$ cat src/rtl/cic_serializer.sv
// CIC sample serializer: edge-detects the CIC output strobe, buffers samples in
// a small circular FIFO and shifts each word out MSB first with a divided
// serial clock, a full-word frame signal and an inter-word gap.
module cic_serializer #(
   parameter int unsigned DATA_WIDTH = 20,
   parameter int unsigned FIFO_DEPTH = 4,
   parameter int unsigned CLK_DIV    = 2
) (
   input  logic                                clk_i,
   input  logic                                rstn_i,
   input  logic [DATA_WIDTH-1:0]               sample_data_i,
   input  logic                                cic_clk_i,
   input  logic                                enable_i,
   input  logic                                clear_ovf_i,
   output logic                                sclk_o,
   output logic                                sdata_o,
   output logic                                frame_o,
   output logic [$clog2(FIFO_DEPTH+1)-1:0]     fifo_level_o,
   output logic                                overflow_o,
   output logic                                busy_o
);

   localparam int unsigned AW  = (FIFO_DEPTH > 1) ? $clog2(FIFO_DEPTH) : 1;
   localparam int unsigned LW  = $clog2(FIFO_DEPTH + 1);
   localparam int unsigned DVW = (CLK_DIV > 1) ? $clog2(2 * CLK_DIV) : 1;
   localparam int unsigned CW  = $clog2(DATA_WIDTH + 1);

   localparam logic [DVW-1:0] DIV_LAST    = DVW'(2 * CLK_DIV - 1);
   localparam logic [DVW-1:0] DIV_HALF_M1 = DVW'(CLK_DIV - 1);
   localparam logic [LW-1:0]  LEVEL_FULL  = LW'(FIFO_DEPTH);

   typedef enum logic [1:0] {IDLE, LOAD, SHIFT, GAP} state_t;

   state_t                 state_q;
   logic                   cic_q;
   logic [DATA_WIDTH-1:0]  mem_q [FIFO_DEPTH];
   logic [AW-1:0]          wr_ptr_q, wr_ptr_d;
   logic [AW-1:0]          rd_ptr_q, rd_ptr_d;
   logic [LW-1:0]          level_q, level_d;
   logic                   ovf_q, ovf_d;
   logic [DATA_WIDTH-1:0]  shreg_q;
   logic [CW-1:0]          bitcnt_q;
   logic [DVW-1:0]         div_q;
   logic                   sclk_q;
   logic                   frame_q;

   logic                   strobe;
   logic                   pop;
   logic                   push;
   logic                   refused;

   // FIFO next-state: a pop in the same cycle frees a slot for a push into a full FIFO
   always_comb begin
      strobe   = cic_clk_i & ~cic_q;
      pop      = (state_q == LOAD);
      push     = strobe & ((level_q != LEVEL_FULL) | pop);
      refused  = strobe & ~push;
      wr_ptr_d = push ? wr_ptr_q + AW'(1) : wr_ptr_q;
      rd_ptr_d = pop  ? rd_ptr_q + AW'(1) : rd_ptr_q;
      level_d  = level_q;
      if (push && !pop) begin
         level_d = level_q + LW'(1);
      end else if (pop && !push) begin
         level_d = level_q - LW'(1);
      end
      ovf_d = ovf_q;
      if (refused) begin
         ovf_d = 1'b1;
      end else if (clear_ovf_i) begin
         ovf_d = 1'b0;
      end
   end

   // Strobe edge detector, FIFO pointers, level and sticky overflow
   always_ff @(posedge clk_i or negedge rstn_i) begin
      if (!rstn_i) begin
         cic_q    <= 1'b0;
         wr_ptr_q <= '0;
         rd_ptr_q <= '0;
         level_q  <= '0;
         ovf_q    <= 1'b0;
      end else begin
         cic_q    <= cic_clk_i;
         wr_ptr_q <= wr_ptr_d;
         rd_ptr_q <= rd_ptr_d;
         level_q  <= level_d;
         ovf_q    <= ovf_d;
      end
   end

   // FIFO storage; a full-FIFO push during LOAD overwrites the slot being read,
   // which is safe because the read takes the pre-edge contents
   always_ff @(posedge clk_i) begin
      if (push) begin
         mem_q[wr_ptr_q] <= sample_data_i;
      end
   end

   // Transmit FSM with registered serial outputs; the shift register is cleared
   // on leaving SHIFT so its MSB can drive sdata_o directly
   always_ff @(posedge clk_i or negedge rstn_i) begin
      if (!rstn_i) begin
         state_q  <= IDLE;
         shreg_q  <= '0;
         bitcnt_q <= '0;
         div_q    <= '0;
         sclk_q   <= 1'b0;
         frame_q  <= 1'b0;
      end else begin
         case (state_q)
            IDLE: begin
               if (enable_i && (level_q != '0)) begin
                  state_q <= LOAD;
               end
            end
            LOAD: begin
               shreg_q  <= mem_q[rd_ptr_q];
               bitcnt_q <= CW'(DATA_WIDTH - 1);
               div_q    <= '0;
               sclk_q   <= 1'b0;
               frame_q  <= 1'b1;
               state_q  <= SHIFT;
            end
            SHIFT: begin
               if (div_q == DIV_LAST) begin
                  div_q  <= '0;
                  sclk_q <= 1'b0;
                  if (bitcnt_q == '0) begin
                     frame_q <= 1'b0;
                     shreg_q <= '0;
                     state_q <= GAP;
                  end else begin
                     shreg_q  <= shreg_q << 1;
                     bitcnt_q <= bitcnt_q - CW'(1);
                  end
               end else begin
                  div_q  <= div_q + DVW'(1);
                  sclk_q <= (div_q >= DIV_HALF_M1);
               end
            end
            GAP: begin
               if (div_q == DIV_LAST) begin
                  div_q   <= '0;
                  state_q <= IDLE;
               end else begin
                  div_q <= div_q + DVW'(1);
               end
            end
            default: state_q <= IDLE;
         endcase
      end
   end

   assign sclk_o       = sclk_q;
   assign sdata_o      = shreg_q[DATA_WIDTH-1];
   assign frame_o      = frame_q;
   assign fifo_level_o = level_q;
   assign overflow_o   = ovf_q;
   assign busy_o       = (state_q != IDLE);

endmodule

$ cat config.mk
export PLATFORM = asap7
export DESIGN_NAME = cic_serializer
export DESIGN_NICKNAME = d
export VERILOG_FILES = /design/src/rtl/cic_serializer.sv
export SDC_FILE = /design/constraint.sdc
export NUM_CORES = 1
export LEC_CHECK = 0
export BUFFER_PORTS_ARGS = -buffer_cell BUFx2_ASAP7_75t_R
export CAP_MARGIN = 10
export CORE_MARGIN = 1
export CORE_UTILIZATION = 40
export CORNER = BC
export CTS_CLUSTER_SIZE = 30
export DETAILED_ROUTE_END_ITERATION = 8
export PLACE_DENSITY = 0.61
export SLEW_MARGIN = 20
export SYNTH_ARGS = -nofsm -noshare
export SYNTH_HDL_FRONTEND = slang
export SYNTH_SLANG_ARGS = --single-unit
$ cat constraint.sdc
# times in ps, capacitances in fF
create_clock -name clk_i -period 537 [get_ports clk_i]
set_input_delay 53.7 -clock clk_i [delete_from_list [all_inputs] [get_ports clk_i]]
set_output_delay 53.7 -clock clk_i [all_outputs]
set_load 1 [all_outputs]
==> results of run 1 <==
## final cells by class
| class | instances | area, sq um | area share, % |
|---|---|---|---|
| repair buffers | 37 | 2.76 | 2.82 |
| flip-flops and latches | 120 | 38.5 | 39.4 |
| inverters | 109 | 4.84 | 4.96 |
| clock buffers | 23 | 4.99 | 5.11 |
| tie cells | 40 | 1.75 | 1.79 |
| clock inverters | 9 | 0.889 | 0.911 |
| well taps | 110 | 3.21 | 3.29 |
| multi-input cells | 385 | 40.7 | 41.7 |
## timing repair
action / in CTS / in global routing
hold endpoints to repair: 1 / 0
hold buffers: 1 / 0
endpoints found under the setup margin: 0 / 0
## worst max-delay path, cell delays in order (launching register included)
cell and delay [ps]:
DFFASRHQNx1 109, INVx4 20, OA211x2 51, BUFx3 53
OR4x1 44, OA21x2 14
## cells in the mapped netlist, types with 3 or more instances
cell / instances
AND3x1: 5
AO32x1: 3
AO221x1: 9
OA211x2: 41
AO21x1: 21
AOI22x1: 10
DFFHQNx1: 80
BUFx12f: 4
OR3x1: 4
AND4x1: 3
OR2x2: 4
AND2x2: 5
OA21x2: 97
INVx1: 106
XNOR2x2: 8
OR4x1: 92
AOI21x1: 5
NOR2x1: 10
OAI21x1: 13
BUFx2: 43
DFFASRHQNx1: 40
BUFx3: 12
NOR3x1: 5
NAND2x1: 44
## flip-flops by register name, summed over array words and instances, names as in the netlist, 2 cells and up
signal        count
mem_q            80
shreg_q          20
bitcnt_q          5
fifo_level_o      3
div_q             2
rd_ptr_q          2
state_q           2
wr_ptr_q          2
## how the worst max path moves through the flow
stage / startpoint / to / slack, ps / cells after the start
after floorplan: fifo_level_o[0] / mem_q[0][0] / 347 / 7
after CTS: state_q[1] / mem_q[1][13] / 218 / 5
after detailed placement: state_q[1] / mem_q[0][12] / 216 / 5
final: state_q[1] / mem_q[2][9] / 199 / 5
after global routing: state_q[1] / mem_q[1][9] / 199 / 5
after global placement: state_q[1] / mem_q[3][13] / 218 / 5
## per-stage QoR
stage | power [uW] | setup WS [ps] | hold slack [ps] | cell area (sq um)
after floorplan | 1550 | 347 | 36.7 | 91.3
after global placement | 1590 | 218 | 38.0 | 91.7
after detailed placement | 1600 | 216 | 38.2 | 91.7
after CTS | 2040 | 218 | 2.98 | 97.6
after global routing | 2100 | 199 | 1.87 | 97.6
final | 2030 | 199 | 5.11 | 97.6
## logic make-up after synthesis
group	synth area share, %
flip-flops	43.0
XOR/XNOR	1.61
AO/OA/AOI/OAI	24.6
AND/OR/NAND/NOR	19.2
buffers and inverters	11.6
other	0.0488
## where the power goes
part           internal (uW)  switching [uW]  total (uW)
logic                    420             422         842
registers                630             126         756
clock network            274             164         437
## routing by layer
metal	vias to the layer above	GRT usage (%)	wire, microns
M1	2382	-	-
M2	3577	18.9	765
M3	305	16.2	930
M4	41	2.63	145
M5	0	1.71	33
M6	0	0	0
M7	-	0	0
==> flow_summary_export.csv, run 1 <==
group,metric,value,unit
hold_path,whs_path_depth,2,
power_and_ir_drop,ir_drop,4.97,mV
logic_synthesis,yosysSeqAreaShare,43.0,%
sta,finalSetupViolations,0,
layout,areaGrowthSynthToFinish,9.02,%
cts,clock_latency,63,ps
cts,cts_max_level,4,
cts,cts_made_buffers,17,
worst_setup_path,worstPathRequired,597,ps
hold_path,hp-class,"in2reg",
sta,finalCritPeriodShare,63.0,%
layout,layout.cells.non_filler,833,
die,die_height,17.0,microns
sta,tns,0,ps
worst_setup_path,critPathArrivalTime,398,ps
sta,worst_slew_pin_slew,173,ps
routing,vias_per_cell,7.57,
placed_design,placed_cells,800,
cts,cts_setup_buffers,0,
routing,wirelength,1880,microns
hold_path,holdCritStartpoint,"cic_clk_i",
die,row_count,55,
routing,via_count,6305,
layout,finalNetCount,735,
layout,drive_above_1_share,32.0,%
logic_synthesis,ys_seq_elements,120,
worst_setup_path,critPathMaxFanout,61,
sta,fmax,2950,MHz
die,start_util,40.5,%
worst_setup_path,worst-r2r-setup-slack,199,ps
layout,layout_common_cells,"INVx1, OA21x2, OR4x1, DFFHQNx1, NAND2x1",
cts,cts-root-buf,"BUFx4",
logic_synthesis,syn_area_per_cell,0.132,sq um
sta,slew_viol_final,0,
routing,final_antenna_net_count,0,
sta,rsz0062_at_grt,"false",
cts,clk_path_buf_depth,2,
logic_synthesis,synthDistinctLibCells,34,
cts,clock_sinks,120,
layout,nFillCells,1096,
layout,fin_util,44.1,%
power_and_ir_drop,p_leak,0.0534,uW
die,ioPinCount,33,
logic_synthesis,yosys.area.top_type_share,26.1,%
routing,drcViolationCount,0,
worst_setup_path,rr_worst_depth,5,
flow_run,drv_cap,0,
worst_setup_path,critPathLaunchType,"flop",
sta,max_slew_margin,45.8,%
global_route,first_global_vias,5709,
worst_setup_path,worstSetupPathType,"reg2reg",
die,die-area,288,sq um
worst_setup_path,end_kind,"flop",
cts,cts_resized,0,
layout,final_common_cell,"INVx1",
placed_design,gp_congestion,0.545,
global_route,grt_pass1_wl,2930,microns
sta,finClkSkew,5.90,ps
placed_design,port_buffers,32,
global_route,grt_max_degree,62,
logic_synthesis,ys.flop_type,"DFFHQNx1",
logic_synthesis,synthTopCellsByArea,"DFFHQNx1, DFFASRHQNx1, OA21x2, OR4x1, OA211x2",
die,coreArea,221,sq um
cts,cts_tree,"done",
hold_path,hold-path-endpoint,"cic_q",
global_route,grt.total_usage,8.07,%
logic_synthesis,yosysWarnings,1,
logic_synthesis,syn_area,89.6,sq um
routing,drtIter0Drc,158,
worst_setup_path,regToRegEndpoint,"mem_q[2][9]",
die,die_x,17.0,microns
worst_setup_path,crit-reg2reg-launch,"state_q[1]",
logic_synthesis,yosysTopAreaCell,"DFFHQNx1",
global_route,grt.overflow.total,0,
placed_design,dp_hpwl,1140,microns
routing,dr.pass1.iters,4,
sta,fin_crit,338,ps
layout,diodes,0,
power_and_ir_drop,power_density,20800,nW/um^2
cts,path_clk_slew,12,ps
sta,finalHoldViolations,0,
logic_synthesis,async_flop_share,33.3,%
logic_synthesis,syn_inst,676,
run_status,status,"finished clean",
routing,wl_per_cell,2.25,microns
(Power assumes the default switching activity.)
==> inputs of run 2 (changes only) <==
Settings changed: PLACE_DENSITY 0.61 to 0.63.
Clock period 537 ps to 290 ps, I/O delays scaled along.
==> flow_summary_export.csv, run 2 (same netlist as run 1, synthesis figures left out) <==
group,metric,value,unit
die,die_x,17.0,microns
placed_design,dp_hpwl,1180,microns
sta,finalSetupViolations,0,
sta,worst_slew_pin_slew,133,ps
power_and_ir_drop,ir_drop,6.95,mV
routing,wirelength,1870,microns
sta,slew_viol_final,0,
routing,dr.pass1.iters,4,
sta,fmax,4320,MHz
flow_run,drv_cap,0,
die,die_height,17.0,microns
cts,cts_max_level,4,
worst_setup_path,critPathLaunchType,"flop",
cts,cts_tree,"done",
placed_design,place_area,93.2,sq um
layout,drive_above_1_share,34.4,%
sta,max_slew_margin,58.3,%
hold_path,hp-class,"in2reg",
power_and_ir_drop,p_int,2480,uW
power_and_ir_drop,pwr-share-clk,20.4,%
layout,finalNetCount,765,
die,row_count,55,
layout,areaGrowthSynthToFinish,11.6,%
cts,clk_path_buf_depth,2,
cts,clock_sinks,120,
power_and_ir_drop,p_leak,0.0554,uW
layout,largest_reg_flops,80,
power_and_ir_drop,seq_power_share,36.6,%
power_and_ir_drop,switching_share,34.3,%
routing,drtIter0Drc,144,
global_route,grt_pass1_wl,2970,microns
power_and_ir_drop,pwr-share-comb,42.9,%
worst_setup_path,critPathMaxStageDelay,56,ps
worst_setup_path,worstSetupPathType,"reg2reg",
layout,top_regs,"mem_q (80), shreg_q (20), bitcnt_q (5)",
worst_setup_path,crit_path_top_delay_cell,"DFFASRHQNx1",
global_route,grt.overflow.total,0,
global_route,grt.total_usage,8.07,%
sta,finalCritPeriodShare,79.9,%
layout,final_common_cell,"INVx1",
power_and_ir_drop,p_switching,1290,uW
worst_setup_path,critPathMaxFanout,60,
placed_design,preCtsSetupSlack,70.5,ps
cts,path_clk_slew,11,ps
layout,layout_common_cells,"INVx1, OA21x2, OR4x1, DFFHQNx1, BUFx2",
worst_setup_path,critPathArrivalTime,289,ps
sta,finClkSkew,4.84,ps
cts,clock_latency,62,ps
routing,vias_per_cell,7.33,
power_and_ir_drop,power_density,37700,nW/um^2
routing,via_count,6318,
die,ioPinCount,33,
cts,cts_made_buffers,17,
sta,rsz0062_at_grt,"false",
sta,fin_ws,58.4,ps
worst_setup_path,end_kind,"flop",
sta,finalHoldViolations,0,
routing,drcViolationCount,0,
sta,hold_slack,3.31,ps
routing,final_antenna_net_count,0,
placed_design,gp_congestion,0.557,
worst_setup_path,worstPathRequired,347,ps
placed_design,port_buffers,32,
die,start_util,40.5,%
layout,final_area,99.9,sq um
run_status,status,"finished clean",
worst_setup_path,cp_top_family,"simple AND/OR/NAND/NOR gates",
layout,fin_util,45.2,%
layout,diodes,0,
die,die-area,288,sq um
routing,wl_per_cell,2.17,microns
cts,cts_setup_buffers,0,
global_route,first_global_vias,5910,
die,coreArea,221,sq um
cts,cts-root-buf,"BUFx4",
global_route,grt_max_degree,61,
worst_setup_path,worstPathCellList,"AND2x4, OA211x2, BUFx6f, OR4x1, OA21x2",
sta,fin_crit,232,ps
worst_setup_path,cp_num_buf_inv,1,
sta,tns,0,ps
layout,top_register,"mem_q",
==> run 2: cell types whose count changed in the layout (fill, tap and decap cells not counted), sizes merged <==
cell / previous run / this run
BUF: 60 / 93
INV: 118 / 114
==> run 2: cell type report <==
cell class | count | area [sq um]
Clock buffer | 26 | 5.22
Inverter | 109 | 4.84
Clock inverter | 5 | 0.335
Sequential cell | 120 | 38.5
Fill cell | 1129 | 121
Tap cell | 110 | 3.21
Tie cell | 40 | 1.75
Timing Repair Buffer | 67 | 5.39
Multi-Input combinational cell | 385 | 40.7
==> run 2: worst register-to-register path, stage delays in order, from the launching register on <==
cell and delay, ps:
DFFASRHQNx1 56, AND2x4 23, OA211x2 39, BUFx6f 27, OR4x1 69, OA21x2 14
==> run 2: per-stage QoR <==
step,std cells,total power [uW]
after floorplan,715,2870
after global placement,815,2980
after detailed placement,815,3000
after CTS,862,3770
after global routing,862,3890
final,862,3770
==> run 2: repair_timing <==
action                                  CTS  global route
hold endpoints to repair                 63             0
hold buffers                             16             0
endpoints found under the setup margin    0             0
gates resized for setup                   0             0
==> run 2: path summary, 6_finish.rpt <==
path	end	startpoint	depth (start not counted)	slack (ps)
max in group asynchronous	shreg_q[5]	rstn_i	2	257
hold / removal	mem_q[0][15]	sample_data_i[15]	3	3
min in group asynchronous	sclk_o	rstn_i	2	6
setup reg to reg	mem_q[1][10]	fifo_level_o[0]	5	58
setup / recovery	mem_q[1][10]	fifo_level_o[0]	5	58
hold reg to reg	shreg_q[15]	shreg_q[15]	1	39
==> run 2: layer usage <==
metal  wire length, microns  part of all wire, %  global-route usage [%]  vias up
M1                        -                    -                       -     2441
M2                      742                   40                    19.2     3491
M3                      942                   50                    16.3      358
M4                      159                  8.5                    2.24       28
M5                       28                  1.5                    1.65        0
M6                        0                    0                       0        0
M7                        0                    0                       0        -
==> run 2: power by group through the flow <==
stage | logic, uW | registers (uW) | clock network [uW]
3_5_place_dp | 1610 | 1400 | 0
5_1_grt | 1690 | 1400 | 795
3_3_place_gp | 1590 | 1390 | 0
4_1_cts | 1620 | 1380 | 776
2_1_floorplan | 1520 | 1360 | 0
6_report | 1620 | 1380 | 770
==> inputs of run 3 (changes only) <==
Clock period 290 ps to 197 ps, I/O delays scaled along.
==> flow_summary_export.csv, run 3 (same netlist as run 1, synthesis figures left out) <==
group,metric,value,unit
cts,path_clk_slew,12,ps
cts,clock_sinks,120,
layout,top_register,"mem_q",
worst_setup_path,critPathLaunchType,"flop",
die,row_count,55,
layout,final_area,105,sq um
placed_design,dp_hpwl,1240,microns
sta,fmax,5160,MHz
layout,layout_common_cells,"INVx1, OA21x2, OR4x1, DFFHQNx1, BUFx2",
worst_setup_path,critPathArrivalTime,246,ps
sta,tns,0,ps
layout,top_regs,"mem_q (80), shreg_q (20), bitcnt_q (5)",
layout,layout.cells.non_filler,912,
worst_setup_path,cp_num_buf_inv,2,
power_and_ir_drop,p_int,3760,uW
layout,diodes,0,
sta,worst_slew_pin_slew,82.7,ps
global_route,grt_pass1_wl,3030,microns
worst_setup_path,critPathMaxFanout,20,
routing,dr.pass1.iters,4,
placed_design,preCtsSetupSlack,3.55,ps
power_and_ir_drop,ir_drop,11.5,mV
sta,slew_viol_final,0,
flow_run,drv_cap,0,
power_and_ir_drop,p_leak,0.0599,uW
layout,largest_reg_flops,80,
sta,fin_crit,194,ps
hold_path,hp-class,"in2reg",
die,die-area,288,sq um
power_and_ir_drop,pwr-share-clk,19.3,%
routing,wl_per_cell,2.09,microns
cts,clock_latency,63,ps
run_status,status,"finished clean",
cts,cts_tree,"done",
power_and_ir_drop,power_density,54400,nW/um^2
sta,finalCritPeriodShare,98.5,%
worst_setup_path,end_kind,"flop",
placed_design,place_area,96.4,sq um
routing,wirelength,1910,microns
layout,nFillCells,1124,
global_route,grt.overflow.total,0,
power_and_ir_drop,switching_share,34.1,%
layout,areaGrowthSynthToFinish,16.9,%
cts,clk_path_buf_depth,2,
layout,drive_above_1_share,38.8,%
layout,finalNetCount,815,
worst_setup_path,worstPathRequired,249,ps
global_route,grt_max_degree,42,
die,die_x,17.0,microns
worst_setup_path,critPathMaxStageDelay,45,ps
global_route,grt.total_usage,8.20,%
die,ioPinCount,33,
die,coreArea,221,sq um
routing,final_antenna_net_count,0,
routing,drtIter0Drc,160,
worst_setup_path,worstSetupPathType,"reg2reg",
sta,max_slew_margin,74.2,%
cts,cts_max_level,4,
power_and_ir_drop,seq_power_share,34.9,%
die,die_height,17.0,microns
sta,finalSetupViolations,0,
worst_setup_path,crit_path_top_delay_cell,"DFFASRHQNx1",
worst_setup_path,cp_top_family,"compound AO/OA/AOI/OAI gates",
routing,drcViolationCount,0,
cts,cts-root-buf,"BUFx4",
routing,via_count,6638,
sta,finalHoldViolations,0,
power_and_ir_drop,p_switching,1940,uW
die,start_util,40.5,%
placed_design,placed_cells,843,
placed_design,gp_congestion,0.550,
routing,vias_per_cell,7.28,
global_route,first_global_vias,6105,
sta,fin_ws,3.03,ps
layout,final_common_cell,"INVx1",
cts,cts_made_buffers,17,
placed_design,port_buffers,32,
power_and_ir_drop,pwr-share-comb,45.9,%
sta,hold_slack,3.24,ps
worst_setup_path,worstPathCellList,"AND2x4, OA211x2, BUFx3, NOR3x1, BUFx6f, OA21x2",
sta,finClkSkew,5.84,ps
==> run 3: timing repair <==
| action | 4_1_cts | 5_1_grt |
|---|---|---|
| pin swaps | 0 | 1 |
| setup buffers | 1 | 4 |
| gates resized for setup | 1 | 0 |
| hold endpoints to repair | 123 | 0 |
| endpoints found under the setup margin | 1 | 47 |
| hold buffers | 32 | 0 |
| cloned | 0 | 1 |
==> run 3: metal layers <==
metal,up-vias,GRT usage [%],routed length [microns]
M7,-,0,0
M6,0,0,0
M5,0,2.09,37
M4,35,1.98,161
M3,356,16.9,951
M2,3703,19.0,758
M1,2544,-,-
==> run 3: final timing paths <==
path                                endpoint  depth (start not counted)              from  slack, ps
worst max-delay path            mem_q[1][15]                          6   fifo_level_o[1]          3
worst min-delay path             mem_q[2][4]                          4  sample_data_i[4]          3
worst max register to register  mem_q[1][15]                          6   fifo_level_o[1]          3
worst min register to register   shreg_q[14]                          1       shreg_q[14]         39
max in group asynchronous        shreg_q[17]                          5            rstn_i        123
min in group asynchronous        bitcnt_q[4]                          4            rstn_i          5
==> run 3: power by group through the flow <==
stage | registers, uW | clock network, uW | logic, uW
2_1_floorplan | 2000 | 0 | 2230
5_1_grt | 2010 | 1140 | 2730
3_3_place_gp | 2010 | 0 | 2530
4_1_cts | 1990 | 1100 | 2580
3_5_place_dp | 2020 | 0 | 2550
6_report | 1990 | 1100 | 2610
==> run 3: worst min-delay path, cell delays in order <==
cell and delay (ps):
BUFx2 10, BUFx2 14, OR4x1 11, OA21x2 12
==> run 3: per-stage QoR <==
stage | power, uW | util, %
2_1_floorplan | 4230 | -
3_3_place_gp | 4540 | 43.5
3_5_place_dp | 4560 | 43.5
4_1_cts | 5670 | 47.1
5_1_grt | 5880 | 47.3
6_report | 5700 | 47.3
==> run 3: area by class of cell <==
class                      instances  area [sq um]  area share (%)
clock inverter                     4         0.321           0.306
tie                               40          1.75            1.67
sequential                       120          38.5            36.8
timing repair buffer             116          10.2            9.75
tap                              110          3.21            3.06
clock buffer                      27          5.00            4.78
multi-input combinational        386          40.9            39.0
inverter                         109          4.84            4.62
